File: config.mk
export PLATFORM = asap7
export DESIGN_NAME = daq_frame_gen
export DESIGN_NICKNAME = d
export VERILOG_FILES = /design/src/rtl/daq_frame_gen.sv
export SDC_FILE = /design/constraint.sdc
export NUM_CORES = 1
export LEC_CHECK = 0
export BUFFER_PORTS_ARGS = -buffer_cell BUFx2_ASAP7_75t_R
export CAP_MARGIN = 5
export CORE_ASPECT_RATIO = 2
export CORE_MARGIN = 2
export CORE_UTILIZATION = 45
export CORNER = TC
export CTS_BUF_LIST = BUFx16f_ASAP7_75t_R
export DETAILED_ROUTE_END_ITERATION = 6
export GPL_ROUTABILITY_DRIVEN = 1
export PLACE_DENSITY = 0.74
export SYNTH_ARGS = -nofsm -noshare
export SYNTH_HDL_FRONTEND = slang
export SYNTH_SLANG_ARGS = --single-unit
File: constraint.sdc
# times in ps, capacitances in fF
create_clock -name bus_clk -period 490 [get_ports bus_clk]
set_clock_uncertainty 10 [all_clocks]
set_input_delay 122.5 -clock bus_clk [delete_from_list [all_inputs] [get_ports bus_clk]]
set_output_delay 122.5 -clock bus_clk [all_outputs]
set_load 1 [all_outputs]
File: src/rtl/daq_frame_gen.sv
// -----------------------------------------------------------------------------
// daq_frame_gen
//
// DAQ test-frame source for the capture FIFO behind /dev/xillybus_read_32.
// Each frame is one head word, PAYLOAD_WORDS payload words and one tail word.
//   head    = HEAD ^ channel index (zero-extended)
//   payload = {row+1, row+2}, two DATA_W/2 halves; row starts at 0 each frame
//             and steps by 2 per payload word
//   tail    = TAIL
// Writes are paced: after a write, the next one waits pace_div more cycles.
// If the FIFO goes full after it has been seen non-full, the overflow flag
// latches and the generator parks in HALT, so the host read path can see EOF.
//
// Optional feature macro: DAQ_FRAME_GEN_TAIL_COUNT_EN
//   defined   : tail = {TAIL[DATA_W-1:16], frame_count[15:0]}, where the
//               count is the value before this tail's increment
//   undefined : tail = TAIL
//
// Ports
//   bus_clk        in   clock for all logic
//   srst           in   synchronous reset, active high
//   cfg_cmd        in   command byte: FF start, C0 reset, C7 close
//   cfg_cmd_valid  in   cfg_cmd qualifier
//   pace_div       in   minimum write spacing is pace_div+1 cycles
//   open           in   consumer open flag (already in bus_clk domain)
//   fifo_full      in   capture FIFO full
//   fifo_wr_en     out  FIFO write strobe (combinational)
//   fifo_din       out  current word (registered)
//   overflow       out  sticky: FIFO full after having been non-full
//   frame_count    out  completed frames (tail writes), wraps
//   busy           out  state is not IDLE
//   led_active     out  fifo_wr_en delayed by one cycle
// -----------------------------------------------------------------------------
module daq_frame_gen #(
  parameter int          DATA_W        = 32,
  parameter int          PAYLOAD_WORDS = 24,
  parameter int          NUM_CH        = 1,
  parameter int          PACE_W        = 5,
  parameter logic [31:0] HEAD          = 32'hAAAAAAAA,
  parameter logic [31:0] TAIL          = 32'hF0F0F0F0
) (
  input  logic              bus_clk,
  input  logic              srst,
  input  logic [7:0]        cfg_cmd,
  input  logic              cfg_cmd_valid,
  input  logic [PACE_W-1:0] pace_div,
  input  logic              open,
  input  logic              fifo_full,
  output logic              fifo_wr_en,
  output logic [DATA_W-1:0] fifo_din,
  output logic              overflow,
  output logic [31:0]       frame_count,
  output logic              busy,
  output logic              led_active
);

  localparam int HALF_W = DATA_W / 2;
  localparam int CH_W   = (NUM_CH > 1) ? $clog2(NUM_CH) : 1;
  localparam int WC_W   = (PAYLOAD_WORDS > 1) ? $clog2(PAYLOAD_WORDS) : 1;

  localparam logic [DATA_W-1:0] HEAD_PAT  = DATA_W'(HEAD);
  localparam logic [DATA_W-1:0] TAIL_PAT  = DATA_W'(TAIL);
  localparam logic [WC_W-1:0]   LAST_WORD = WC_W'(PAYLOAD_WORDS - 1);
  localparam logic [CH_W-1:0]   LAST_CH   = CH_W'(NUM_CH - 1);

  localparam logic [7:0] CMD_START = 8'hFF;
  localparam logic [7:0] CMD_RESET = 8'hC0;
  localparam logic [7:0] CMD_CLOSE = 8'hC7;

  typedef enum logic [2:0] {
    ST_IDLE    = 3'd0,
    ST_HEAD    = 3'd1,
    ST_PAYLOAD = 3'd2,
    ST_TAIL    = 3'd3,
    ST_HALT    = 3'd4
  } state_t;

  state_t              state_reg, state_next;
  logic [PACE_W-1:0]   pace_cnt_reg, pace_next;
  logic [HALF_W-1:0]   row_reg, row_next;
  logic [WC_W-1:0]     word_cnt_reg, word_cnt_next;
  logic [CH_W-1:0]     ch_reg, ch_next;
  logic                close_pend_reg, close_pend_next;
  logic                nonfull_seen_reg, nonfull_seen_next;
  logic                overflow_reg, overflow_next;
  logic [31:0]         frame_count_reg, frame_count_next;
  logic [DATA_W-1:0]   fifo_din_reg, din_next;
  logic                led_active_reg;

  logic                streaming;
  logic                cmd_start, cmd_reset, cmd_close;
  logic [DATA_W-1:0]   head_word, payload_word, tail_word;

  assign cmd_start = cfg_cmd_valid && (cfg_cmd == CMD_START);
  assign cmd_reset = cfg_cmd_valid && (cfg_cmd == CMD_RESET);
  assign cmd_close = cfg_cmd_valid && (cfg_cmd == CMD_CLOSE);

  assign streaming = (state_reg == ST_HEAD) || (state_reg == ST_PAYLOAD) ||
                     (state_reg == ST_TAIL);

  // Full gates the strobe directly, so no word is ever offered to a full FIFO.
  assign fifo_wr_en = streaming && open && !fifo_full && (pace_cnt_reg == '0);

  assign fifo_din    = fifo_din_reg;
  assign overflow    = overflow_reg;
  assign frame_count = frame_count_reg;
  assign busy        = (state_reg != ST_IDLE);
  assign led_active  = led_active_reg;

  // ---------------------------------------------------------------------------
  // Next-state logic. Priority: reset command / open low, then overflow, then
  // start / close, then the normal word-by-word advance.
  // ---------------------------------------------------------------------------
  always_comb begin
    state_next        = state_reg;
    row_next          = row_reg;
    word_cnt_next     = word_cnt_reg;
    ch_next           = ch_reg;
    close_pend_next   = close_pend_reg;
    overflow_next     = overflow_reg;
    frame_count_next  = frame_count_reg;
    nonfull_seen_next = nonfull_seen_reg | ~fifo_full;

    // pace_div is captured at the write, so a mid-frame change applies to
    // the spacing after the next write.
    if (fifo_wr_en) begin
      pace_next = pace_div;
    end else if (pace_cnt_reg != '0) begin
      pace_next = pace_cnt_reg - 1'b1;
    end else begin
      pace_next = pace_cnt_reg;
    end

    if (cmd_reset || !open) begin
      state_next        = ST_IDLE;
      overflow_next     = 1'b0;
      nonfull_seen_next = 1'b0;
      close_pend_next   = 1'b0;
      row_next          = '0;
      word_cnt_next     = '0;
      ch_next           = '0;
      if (cmd_reset) begin
        frame_count_next = '0;
      end
    end else if (streaming && fifo_full && nonfull_seen_reg) begin
      // A full that follows a non-full is a real overflow. A full that has
      // never been non-full is the FIFO's own full-after-reset: just wait.
      overflow_next = 1'b1;
      state_next    = ST_HALT;
    end else begin
      case (state_reg)
        ST_IDLE: begin
          if (cmd_start) begin
            state_next      = ST_HEAD;
            row_next        = '0;
            word_cnt_next   = '0;
            pace_next       = '0;
            close_pend_next = 1'b0;
          end
        end
        ST_HALT: begin
          if (cmd_close) begin
            state_next = ST_IDLE;
          end
        end
        ST_HEAD, ST_PAYLOAD, ST_TAIL: begin
          // Close never truncates a frame; it is acted on at the tail write.
          if (cmd_close) begin
            close_pend_next = 1'b1;
          end
          if (fifo_wr_en) begin
            case (state_reg)
              ST_HEAD: begin
                state_next = ST_PAYLOAD;
              end
              ST_PAYLOAD: begin
                row_next = row_reg + HALF_W'(2);
                if (word_cnt_reg == LAST_WORD) begin
                  word_cnt_next = '0;
                  state_next    = ST_TAIL;
                end else begin
                  word_cnt_next = word_cnt_reg + 1'b1;
                end
              end
              ST_TAIL: begin
                frame_count_next = frame_count_reg + 32'd1;
                ch_next          = (ch_reg == LAST_CH) ? '0 : ch_reg + 1'b1;
                row_next         = '0;
                word_cnt_next    = '0;
                if (close_pend_next) begin
                  state_next      = ST_IDLE;
                  close_pend_next = 1'b0;
                end else begin
                  state_next = ST_HEAD;
                end
              end
              default: begin
              end
            endcase
          end
        end
        default: begin
          state_next = ST_IDLE;
        end
      endcase
    end
  end

  // ---------------------------------------------------------------------------
  // Word formation. fifo_din is loaded with the word belonging to the state
  // being entered, so it is ready in the same cycle the state presents it.
  // ---------------------------------------------------------------------------
  assign head_word    = HEAD_PAT ^ DATA_W'(ch_next);
  assign payload_word = {row_next + HALF_W'(1), row_next + HALF_W'(2)};

`ifdef DAQ_FRAME_GEN_TAIL_COUNT_EN
  // frame_count_next still holds the pre-increment count while in TAIL.
  if (DATA_W > 16) begin : g_tail_hi
    assign tail_word = {TAIL_PAT[DATA_W-1:16], frame_count_next[15:0]};
  end else begin : g_tail_lo
    assign tail_word = frame_count_next[15:0];
  end
`else
  assign tail_word = TAIL_PAT;
`endif

  always_comb begin
    din_next = fifo_din_reg;
    case (state_next)
      ST_HEAD:    din_next = head_word;
      ST_PAYLOAD: din_next = payload_word;
      ST_TAIL:    din_next = tail_word;
      default:    din_next = fifo_din_reg;
    endcase
  end

  // ---------------------------------------------------------------------------
  // State register
  // ---------------------------------------------------------------------------
  always_ff @(posedge bus_clk) begin
    if (srst) begin
      state_reg        <= ST_IDLE;
      pace_cnt_reg     <= '0;
      row_reg          <= '0;
      word_cnt_reg     <= '0;
      ch_reg           <= '0;
      close_pend_reg   <= 1'b0;
      nonfull_seen_reg <= 1'b0;
      overflow_reg     <= 1'b0;
      frame_count_reg  <= '0;
      fifo_din_reg     <= '0;
      led_active_reg   <= 1'b0;
    end else begin
      state_reg        <= state_next;
      pace_cnt_reg     <= pace_next;
      row_reg          <= row_next;
      word_cnt_reg     <= word_cnt_next;
      ch_reg           <= ch_next;
      close_pend_reg   <= close_pend_next;
      nonfull_seen_reg <= nonfull_seen_next;
      overflow_reg     <= overflow_next;
      frame_count_reg  <= frame_count_next;
      fifo_din_reg     <= din_next;
      led_active_reg   <= fifo_wr_en;
    end
  end

endmodule

# After elaboration in Yosys (flattened, before gate mapping)
# Cells that the tools add are included.
# totals
reg_bits	98
elab_cells	111
output_inout_bits	68
# classes
reduce_logical	27
addsub	7
n_mux	47
eq_ne	16
bitwise	3
# ops
cell	n
$mux W32	6
$pmux W32 S3	1
$mux W16	4
$pmux W16 S2	2
$mux W5	9
$add A16 B2 Y16 const B	2
$add A32 B1 Y32 const B	1
$eq A8 B8 Y1 const B	3
$pmux W5 S2	2
$mux W3	6
$pmux W3 S3	2
$add A16 B1 Y16 const B	1
$mux W1	14
$eq A3 B2 Y1 const B	4
$reduce_and A5 Y1	2
$logic_and A1 B1 Y1	8
$ne A2 B2 Y1 const B	4
$reduce_bool A2 Y1	4
$eq A3 B1 Y1 const B	2
$reduce_bool A3 Y1	2
$add A5 B1 Y5 const B	1
$eq A5 B5 Y1 const B	1
$logic_not A5 Y1	1
$reduce_bool A5 Y1	1
13 further kinds	17

# Logic depth before layout (Yosys ltp)
# Gate-level depths: netlist of the first run.
# depth
ltp_word	15
depth_mapped	12

# Worst setup path after synthesis of the first run
# OpenSTA, ideal clock, no wires.
# synth_timing
path_kind	in2reg
start	input cfg_cmd[0]
end	register fifo_din_reg[9] (netlist: fifo_din[9])
t_required_ps	458.3
slack_ps	-7.4
arrival_ps	465.8
cell_stages	12
setup_ps	21.7
path_cell_list	OR3x1 OR5x1 BUFx2 AND2x2 OA211x2 BUFx2 AND4x1 AND3x1 BUFx2 AND2x2 OR3x1 AOI21x1
# synth_via
elab_chain_cells	14
elab_cells_between_ends	29
# synth_lines
item	line_no	text
from (decl)	44	input logic [7:0] cfg_cmd,
$eq A8 B8 Y1	96	assign cmd_close = cfg_cmd_valid && (cfg_cmd == CMD_CLOSE);
$logic_and A1 B1 Y1	96	
$mux W1	168	if (cmd_close) begin
$mux W1	151	case (state_reg)
$mux W1	145	end else if (streaming && fifo_full && nonfull_seen_reg) begin
$mux W1	134	if (cmd_reset || !open) begin
$mux W1	190	if (close_pend_next) begin
$pmux W3 S3	172	case (state_reg)
$mux W3	171	if (fifo_wr_en) begin
$pmux W3 S3	151	
$mux W3	145	
$mux W3	134	
$eq A3 B2 Y1 or $eq A3 B1 Y1 (tied branches)	229	case (state_next)
$pmux W32 S3 or $reduce_bool A3 Y1 (tied branches)	n/a	
to (signal assigned)	263	fifo_din_reg <= din_next;
to (decl)	87	logic [DATA_W-1:0] fifo_din_reg, din_next;
# Several ways; a longest one is shown, not always the timed one. The select of a mux whose other input is x is not followed.
# A chain may end at the register's enable or synchronous reset.

# Final worst setup path of the first run
# layout_timing
start	register frame_count_reg[3] (netlist: frame_count[3])
end	register frame_count_reg[31] (netlist: frame_count[31])
# layout_via
elab_chain_cells	6
# layout_lines
item	line_no	text
from (decl)	86	logic [31:0] frame_count_reg, frame_count_next;
from (signal assigned)	262	frame_count_reg <= frame_count_next;
$add A32 B1 Y32	186	frame_count_next = frame_count_reg + 32'd1;
$mux W32	172	
$mux W32	171	
$mux W32	151	
$mux W32	145	
$mux W32	134	
# Every way passes these cells. The select of a mux whose other input is x is not followed.

==> results of run 1 <==
## report_power, final
group	total, mW	internal, mW	switching (mW)
Clock	0.242	0.135	0.107
Sequential	0.251	0.246	0.00504
Combinational	0.0550	0.0244	0.0305
Total	0.548	0.405	0.142
## cells by family after synthesis
family,share of synthesized area
AND/OR/NAND/NOR,0.320
XOR/XNOR,0.0433
flip-flops,0.331
buffers and inverters,0.0791
AO/OA/AOI/OAI,0.226
## metrics by stage
stage	utilization	TNS, ps	worst slack (ps)
after floorplan	-	0	3.52
after global placement	0.540	-0.590	-0.311
after detailed placement	0.540	-11.4	-3.78
after CTS	0.563	0	25.7
after global routing	0.563	0	16.2
final	0.563	0	27.5
## worst register-to-register path, stage delays in order (launching register included)
cell                  delay [ps]
DFFHQNx1_ASAP7_75t_R          63
OR5x1_ASAP7_75t_R             56
OR3x2_ASAP7_75t_R             38
OR5x1_ASAP7_75t_R             53
OR5x1_ASAP7_75t_R             58
OR5x1_ASAP7_75t_R             50
OR2x6_ASAP7_75t_R             34
OR4x1_ASAP7_75t_R             48
XNOR2x1_ASAP7_75t_R           26
AND2x4_ASAP7_75t_R            19
## worst paths after layout
check / slack (ps) / from / end / depth (start not counted)
max reg2reg: 28 / frame_count[3] / frame_count[31] / 9
max: 28 / frame_count[3] / frame_count[31] / 9
min reg2reg: 45 / frame_count[4] / frame_count[4] / 1
min: 45 / frame_count[4] / frame_count[4] / 1
## cell usage in the layout, fill, tap and decap left out, types with 3 or more instances in the layout
cell type,n
AOI21x1_ASAP7_75t_R,19
AOI211x1_ASAP7_75t_R,6
BUFx3_ASAP7_75t_R,64
OR2x2_ASAP7_75t_R,13
XNOR2x2_ASAP7_75t_R,16
AND5x1_ASAP7_75t_R,13
AO32x1_ASAP7_75t_R,10
INVx1_ASAP7_75t_R,96
AO221x1_ASAP7_75t_R,4
OR5x1_ASAP7_75t_R,12
AND2x2_ASAP7_75t_R,53
XNOR2x1_ASAP7_75t_R,3
OR4x1_ASAP7_75t_R,18
AND3x1_ASAP7_75t_R,47
NAND2x1_ASAP7_75t_R,40
NOR2x1_ASAP7_75t_R,24
AO21x1_ASAP7_75t_R,45
AOI22x1_ASAP7_75t_R,3
AND4x1_ASAP7_75t_R,18
BUFx6f_ASAP7_75t_R,6
BUFx2_ASAP7_75t_R,85
OR3x1_ASAP7_75t_R,40
BUFx16f_ASAP7_75t_R,9
XOR2x2_ASAP7_75t_R,4
OAI21x1_ASAP7_75t_R,25
NAND3x1_ASAP7_75t_R,7
OA21x2_ASAP7_75t_R,43
DFFHQNx1_ASAP7_75t_R,98
OA211x2_ASAP7_75t_R,14
## cell type report
cell class	count	area [µm²]
tap	142	4.14
fill	1003	81.4
clock buffer	9	2.89
clock inverter	7	1.36
inverter	96	4.20
sequential	98	28.6
multi-input combinational	491	51.1
timing repair buffer	155	12.7
## routing by layer
layer / GRT usage / part of all wire / vias up
M7: 0 / 0 / -
M6: 0 / 0 / 0
M5: 0.0269 / 0.038 / 0
M4: 0.0187 / 0.064 / 61
M3: 0.185 / 0.55 / 330
M2: 0.146 / 0.34 / 3715
M1: - / - / 2774
==> out/metrics.yaml, run 1 <==
cts:
  clk_pin_slew_worst_paths_ps: 14
  tritoncts_clock_tree: "built"
  cts_root_buffer_type: "BUFx16f_ASAP7_75t_R"
  htreeDepth: 3
  worst_skew_pair_later_pin_latency_ps: 51
  cts-buffers-inserted: 9
  post_cts_setup_buffer_count: 0
  cts-hold-fix-buffers: 0
  clkSinkCount: 98
  cts_buffer_depth: 2
  postCtsResizedCells: 0
synthesis:
  netlist.area_leader.share: 0.331
  ys.warnings.count: 1
  synth.cells.most_frequent: "DFFHQNx1_ASAP7_75t_R (98), INVx1_ASAP7_75t_R (96), AND2x2_ASAP7_75t_R (54)"
  yosysUniqueCellTypes: 34
  synth_async_sr_flop_share: 0
  synth.yosys.seq_area_share: 0.331
  syn-mean-instance-area_um2: 0.120
  postSynthCellCount: 721
  synth_area_leader_cell: "DFFHQNx1_ASAP7_75t_R"
  synth_flop_cell: "DFFHQNx1_ASAP7_75t_R"
  syn-cell-area_um2: 86.2
  yosysMostFrequentCell: "DFFHQNx1_ASAP7_75t_R"
  syn-num-nets: 739
  synth.area.top_cells: "DFFHQNx1_ASAP7_75t_R (33%), AND2x2_ASAP7_75t_R (5.5%), OA21x2_ASAP7_75t_R (5.1%)"
  number_of_synthesized_register_bits: 98
floorplanning:
  floorplan.core_area_um2: 186
  design.portCount: 86
  fp.dieH_um: 23.6
  die_x_um: 13.8
  floorplan.die_area_um2: 325
  initial_core_utilization: 0.463
  placement_rows: 71
drt:
  route.detailed.wl_per_inst_um: 2.14
  first_iter_violations: 229
  finalWirelength_um: 2130
  drc: 0
  wl_m4_um: 136
  via_count: 6880
  routedLengthm2_um: 731
  drt-pass1-iter-count: 4
  post_drt_via_cell_ratio: 6.89
  route.m3.wl_um: 1180
  antenna_violating_nets_post_route: 0
global_routing:
  grt_first_pass_wirelength_um: 3340
  global_route.usage.total: 0.0787
  number_of_global_route_vias_before_repair: 6555
  grt_max_degree: 33
  globalRoute.totalOverflow: 0
layout:
  diodes: 0
  final_layout_size_suffix_gt1_frac: 0.377
  layout.cell_area.non_filler_um2: 105
  final_net_count: 869
  final_cell_count_without_fillers: 998
  area_delta_synth_final_pct: 21.7
timing:
  min_period_ps: 462
  finalHoldViolations: 0
  fmax_ghz: 2.16
  worst-slew-pin-transition_ps: 93.8
  finalMaxSlewViolations: 0
  setup_viol_count_final: 0
  slew-limit-headroom: 0.707
  final.period_utilization: 0.944
  hold_ws_ps: 45.4
  grt_setup_unrepaired: "false"
pwr:
  peak_supply_drop_v: 0.00270
  pwr_density_cell_nw_per_um2: 5220
  leakagePower_nw: 112
  post-layout-total-power_mw: 0.548
setup_path:
  worst_path_most_repeated_cell: "OR5x1_ASAP7_75t_R"
  cp_slowest_stage_delay_ps: 63
  timing.critical_path.arrival_ps: 497
  req_time_crit_path_ps: 524
  element_type_at_the_critical_path_end: "flip-flop"
  worst_path_buffer_plus_inverter_count: 0
  timing_worst_setup_path_type: "flip-flop to flip-flop"
  setup.worst_path.start_class: "flip-flop"
  worstPathMaxFanout: 7
  crit_chain: "OR5x1 > OR3x2 > OR5x1 > OR5x1 > OR5x1 > OR2x6 > OR4x1 > XNOR2x1 > AND2x4"
  critical-path-slowest-cell: "DFFHQNx1_ASAP7_75t_R"
  cp_top_family: "simple AND/OR/NAND/NOR gates"
place:
  place.gp.congestion: 0.611
  numPlacedInstances: 982
  port_buffers: 85
  postPlaceCellArea_um2: 101
  dp_hpwl_um: 1750
worst_hold_path:
  worst_hold_path_type: "flip-flop to flip-flop"
job:
  drv_cap: 0
status:
  run_status: "complete, no violations"
(Power assumes the default switching activity.)
==> inputs of run 2 (changes only) <==
--- a/config.mk
+++ b/config.mk
@@ -5,7 +5,7 @@
 export SDC_FILE = /design/constraint.sdc
 export NUM_CORES = 1
 export LEC_CHECK = 0
-export BUFFER_PORTS_ARGS = -buffer_cell BUFx2_ASAP7_75t_R
+export BUFFER_PORTS_ARGS = -buffer_cell BUFx4_ASAP7_75t_R
 export CAP_MARGIN = 5
 export CORE_ASPECT_RATIO = 2
 export CORE_MARGIN = 2
==> run 2 against run 1 <==
Core utilization rose by 0.88 points. Wire length up 3.0%. Cell area up 1.6%. Power rose by 2.2%. Sequential cell count is the same. Worst hold slack improved by 0.16 ps. Clock-buffer cell count grew 2. Critical path depth rose by 1. Sequential share of layout area decreased by 0.42 points. Via count increased by 0.67%. Critical endpoint is now fifo_din[27]. Largest cell class unchanged.
==> out/metrics.yaml, run 2 (same netlist as run 1, synthesis figures left out) <==
status:
  run_status: "complete, no violations"
cts:
  tritoncts_clock_tree: "built"
  post_cts_setup_buffer_count: 0
  clkSinkCount: 98
  cts-hold-fix-buffers: 0
  cts_root_buffer_type: "BUFx16f_ASAP7_75t_R"
  worst_skew_pair_later_pin_latency_ps: 50
  cts_buffer_depth: 2
  clk_pin_slew_worst_paths_ps: 13
  cts-buffers-inserted: 9
  htreeDepth: 3
  postCtsResizedCells: 0
drt:
  via_count: 6926
  antenna_violating_nets_post_route: 0
  route.detailed.wl_per_inst_um: 2.21
  post_drt_via_cell_ratio: 6.98
  drt-pass1-iter-count: 4
  drc: 0
  first_iter_violations: 147
  finalWirelength_um: 2190
pwr:
  pwr_density_cell_nw_per_um2: 5250
  leakagePower_nw: 119
  peak_supply_drop_v: 0.00299
floorplanning:
  die_x_um: 13.8
  initial_core_utilization: 0.463
  floorplan.core_area_um2: 186
  design.portCount: 86
  placement_rows: 71
  fp.dieH_um: 23.6
  floorplan.die_area_um2: 325
setup_path:
  worst_path_buffer_plus_inverter_count: 1
  worst_path_most_repeated_cell: "AND3x1_ASAP7_75t_R"
  req_time_crit_path_ps: 522
  critical-path-slowest-cell: "AND5x1_ASAP7_75t_R"
  timing_worst_setup_path_type: "flip-flop to flip-flop"
  cp_slowest_stage_delay_ps: 70
  cp_top_family: "simple AND/OR/NAND/NOR gates"
  timing.critical_path.arrival_ps: 503
  crit_chain: "AND5x1 > AND3x1 > AO21x1 > OA211x2 > AND4x1 > AND3x1 > AND3x1 > BUFx3 > AOI211x1 > OR3x1"
  worstPathMaxFanout: 10
  setup.worst_path.start_class: "flip-flop"
  element_type_at_the_critical_path_end: "flip-flop"
timing:
  hold_ws_ps: 45.6
  setup_viol_count_final: 0
  grt_setup_unrepaired: "false"
  finalWorstSetupSlack_ps: 18.7
  slew-limit-headroom: 0.655
  finalMaxSlewViolations: 0
  finalHoldViolations: 0
  final.period_utilization: 0.962
  min_period_ps: 471
  fmax_ghz: 2.12
  worst-slew-pin-transition_ps: 110
layout:
  most_common_cell_after_layout_fill_and_taps_aside: "DFFHQNx1_ASAP7_75t_R"
  layout.cells.most_common_list: "DFFHQNx1_ASAP7_75t_R (98), INVx1_ASAP7_75t_R (97), BUFx4_ASAP7_75t_R (85)"
  final_layout_size_suffix_gt1_frac: 0.372
  area_of_combinational_cells_with_multiple_inputs_um2: 51.1
  final_net_count: 864
  diodes: 0
  final-seq-area_um2: 28.6
  area_delta_synth_final_pct: 23.6
  nFillCells: 987
global_routing:
  grt_max_degree: 29
  globalRoute.totalOverflow: 0
  number_of_global_route_vias_before_repair: 6814
  global_route.usage.total: 0.0807
  grt_first_pass_wirelength_um: 3460
worst_hold_path:
  worst_hold_path_type: "flip-flop to flip-flop"
job:
  drv_cap: 0
place:
  place.gp.congestion: 0.597
  pre_cts_slack_ps: -5.19
  dp_hpwl_um: 1820
  port_buffers: 85
[run 2: layer usage]
metal,share of wire,vias to the layer above,GRT usage,wire length (µm)
M1,-,2763,-,-
M2,0.31,3727,0.139,689
M3,0.56,363,0.190,1220
M4,0.075,73,0.0227,164
M5,0.055,0,0.0351,121
M6,0,0,0,0
M7,0,-,0,0
[run 2: worst reg2reg max path: stages (launching register included)]
cell and delay (ps):
DFFHQNx1_ASAP7_75t_R 68, AND5x1_ASAP7_75t_R 70, AND3x1_ASAP7_75t_R 59, AO21x1_ASAP7_75t_R 25, OA211x2_ASAP7_75t_R 29, AND4x1_ASAP7_75t_R 33, AND3x1_ASAP7_75t_R 53, AND3x1_ASAP7_75t_R 44
BUFx3_ASAP7_75t_R 24, AOI211x1_ASAP7_75t_R 18, OR3x1_ASAP7_75t_R 31
[run 2: layout make-up]
| cell class | instances | area share |
|---|---|---|
| Timing Repair Buffer | 150 | 0.139 |
| Clock buffer | 11 | 0.0331 |
| Clock inverter | 4 | 0.00246 |
| Multi-Input combinational cell | 491 | 0.479 |
| Tap cell | 142 | 0.0389 |
| Sequential cell | 98 | 0.268 |
| Inverter | 96 | 0.0394 |
[run 2: final timing paths]
path | from | depth (start not counted) | slack, ps | end
setup / recovery | pace_cnt_reg[0] | 10 | 19 | fifo_din[27]
hold / removal | frame_count[4] | 1 | 46 | frame_count[4]
setup reg to reg | pace_cnt_reg[0] | 10 | 19 | fifo_din[27]
hold reg to reg | frame_count[4] | 1 | 46 | frame_count[4]
[run 2: metrics by stage]
| step | std cells | total power [mW] | cell area (µm²) | utilization | setup TNS [ps] |
|---|---|---|---|---|---|
| CTS | 992 | 0.562 | 107 | 0.572 | 0 |
| global route | 992 | 0.572 | 107 | 0.572 | 0 |
| floorplan | 721 | 0.298 | 86.5 | - | 0 |
| finish | 992 | 0.560 | 107 | 0.572 | 0 |
| global placement | 977 | 0.313 | 103 | 0.552 | -2.80 |
| detailed placement | 977 | 0.314 | 103 | 0.552 | -15.0 |
[run 2: where the power goes]
part / switching, mW / internal (mW) / leakage [nW]
clock network: 0.0960 / 0.156 / 5.88
logic: 0.0298 / 0.0256 / 91.6
registers: 0.00588 / 0.246 / 21.5
total: 0.132 / 0.428 / 119
==> inputs of run 3 (changes only) <==
--- a/config.mk
+++ b/config.mk
@@ -11,9 +11,9 @@
 export CORE_MARGIN = 2
 export CORE_UTILIZATION = 45
 export CORNER = TC
-export CTS_BUF_LIST = BUFx16f_ASAP7_75t_R
+export CTS_BUF_LIST = BUFx8_ASAP7_75t_R BUFx16f_ASAP7_75t_R
 export DETAILED_ROUTE_END_ITERATION = 6
-export GPL_ROUTABILITY_DRIVEN = 1
+export GPL_ROUTABILITY_DRIVEN = 0
 export PLACE_DENSITY = 0.74
 export SYNTH_ARGS = -nofsm -noshare
 export SYNTH_HDL_FRONTEND = slang
==> run 3 against run 2 <==
Via count shrank 0.78%. Power decreased by 13%. Wire length increased by 0.50%. Setup slack better by 0.56 ps. Cell area shrank 1.1%. Sequential cell count did not move. Sequential power barely moved. Sequential share of layout area up 0.30 points. Die area is the same. Final cell count did not move. Core utilization is 0.64 points lower.
==> out/metrics.yaml, run 3 (same netlist as run 1, synthesis figures left out) <==
cts:
  cts-hold-fix-buffers: 0
  htreeDepth: 3
  cts_root_buffer_type: "BUFx8_ASAP7_75t_R"
  clk_pin_slew_worst_paths_ps: 20
  post_cts_setup_buffer_count: 0
  postCtsResizedCells: 0
  cts-buffers-inserted: 9
  clkSinkCount: 98
  tritoncts_clock_tree: "built"
  cts_buffer_depth: 2
  worst_skew_pair_later_pin_latency_ps: 57
global_routing:
  globalRoute.totalOverflow: 0
  grt_max_degree: 29
  number_of_global_route_vias_before_repair: 6808
  use_m2: 0.139
  global_route.usage.total: 0.0810
  grtUsagem3: 0.189
  top_usage_layer: "M3"
  grt_first_pass_wirelength_um: 3460
  grt.m4_usage: 0.0238
setup_path:
  req_time_crit_path_ps: 532
  worstPathMaxFanout: 10
  timing.critical_path.arrival_ps: 512
  setup.worst_path.start_class: "flip-flop"
  timing_worst_setup_path_type: "flip-flop to flip-flop"
  element_type_at_the_critical_path_end: "flip-flop"
timing:
  finalMaxSlewViolations: 0
  min_period_ps: 471
  grt_setup_unrepaired: "false"
  finalHoldViolations: 0
  worst-slew-pin-transition_ps: 109
  final.period_utilization: 0.961
  setup_viol_count_final: 0
  slew-limit-headroom: 0.658
  fmax_ghz: 2.12
  sum_neg_setup_slack_ps: 0
drt:
  post_drt_via_cell_ratio: 6.93
  via_count: 6872
  drt-pass1-iter-count: 4
  antenna_violating_nets_post_route: 0
  route.detailed.wl_per_inst_um: 2.22
  drc: 0
  finalWirelength_um: 2210
  first_iter_violations: 173
floorplanning:
  placement_rows: 71
  die_x_um: 13.8
  initial_core_utilization: 0.463
  floorplan.core_area_um2: 186
  fp.dieH_um: 23.6
  design.portCount: 86
  floorplan.die_area_um2: 325
place:
  dp_hpwl_um: 1820
  port_buffers: 85
worst_hold_path:
  worst_hold_path_type: "flip-flop to flip-flop"
layout:
  final_net_count: 864
  fin_util: 0.565
  most_common_cell_after_layout_fill_and_taps_aside: "DFFHQNx1_ASAP7_75t_R"
  layout.cells.most_common_list: "DFFHQNx1_ASAP7_75t_R (98), INVx1_ASAP7_75t_R (97), BUFx4_ASAP7_75t_R (85)"
  diodes: 0
  area_delta_synth_final_pct: 22.2
  final_layout_size_suffix_gt1_frac: 0.372
  nFillCells: 999
pwr:
  power_frac_seq: 0.511
  peak_supply_drop_v: 0.00222
  post-layout-total-power_mw: 0.488
  power_frac_clock: 0.375
  p_int_mw: 0.368
  power_frac_comb: 0.114
  pwr_density_cell_nw_per_um2: 4630
  power.share.switching: 0.246
  net-switching-power_mw: 0.120
  leakagePower_nw: 117
job:
  drv_cap: 0
status:
  run_status: "complete, no violations"
==> run 3: cell types whose count changed in the layout (fill, tap and decap cells not counted), sizes merged <==
cell	delta
BUF	+1
INV	-1
==> run 3: area by class of cell <==
type,instances,area [µm²],area share
multi-input combinational,491,51.1,0.485
timing repair buffer,150,14.8,0.140
inverter,96,4.20,0.0399
clock inverter,3,0.204,0.00194
sequential,98,28.6,0.271
clock buffer,12,2.39,0.0227
tap,142,4.14,0.0393
==> run 3: final timing paths <==
path	from	end	slack, ps	cells after the start
min	frame_count[4]	frame_count[4]	45	1
max	pace_cnt_reg[0]	fifo_din[27]	19	10
max reg2reg	pace_cnt_reg[0]	fifo_din[27]	19	10
min reg2reg	frame_count[4]	frame_count[4]	45	1
==> run 3: critical path, stage by stage (launching register included) <==
cell and delay (ps):
DFFHQNx1_ASAP7_75t_R 70, AND5x1_ASAP7_75t_R 70, AND3x1_ASAP7_75t_R 59, AO21x1_ASAP7_75t_R 25
OA211x2_ASAP7_75t_R 29, AND4x1_ASAP7_75t_R 33, AND3x1_ASAP7_75t_R 52, AND3x1_ASAP7_75t_R 41
BUFx3_ASAP7_75t_R 24, AOI211x1_ASAP7_75t_R 18, OR3x1_ASAP7_75t_R 30
==> run 3: per-stage QoR <==
step,cells,hold slack (ps),setup WS [ps],area (µm²)
5_1_grt,992,48.3,9.79,105
6_report,992,45.5,19.3,105
3_5_place_dp,977,45.6,-5.19,103
3_3_place_gp,977,44.0,-1.79,103
4_1_cts,992,45.6,25.5,105
2_1_floorplan,721,42.2,3.52,86.5
==> run 3: routing by layer <==
metal | part of all wire | up-vias | routed length (µm)
M1 | - | 2763 | -
M2 | 0.32 | 3684 | 702
M3 | 0.55 | 340 | 1220
M4 | 0.073 | 79 | 160
M5 | 0.054 | 3 | 118
M6 | 0.00045 | 3 | 1
M7 | 0.0027 | - | 6
==> run 3: power groups by stage <==
stage	Clock (mW)	Sequential [mW]	Combinational, mW
global placement	0	0.258	0.0548
detailed placement	0	0.259	0.0555
CTS	0.184	0.250	0.0556
floorplan	0	0.258	0.0403
global route	0.191	0.249	0.0582
finish	0.183	0.249	0.0556
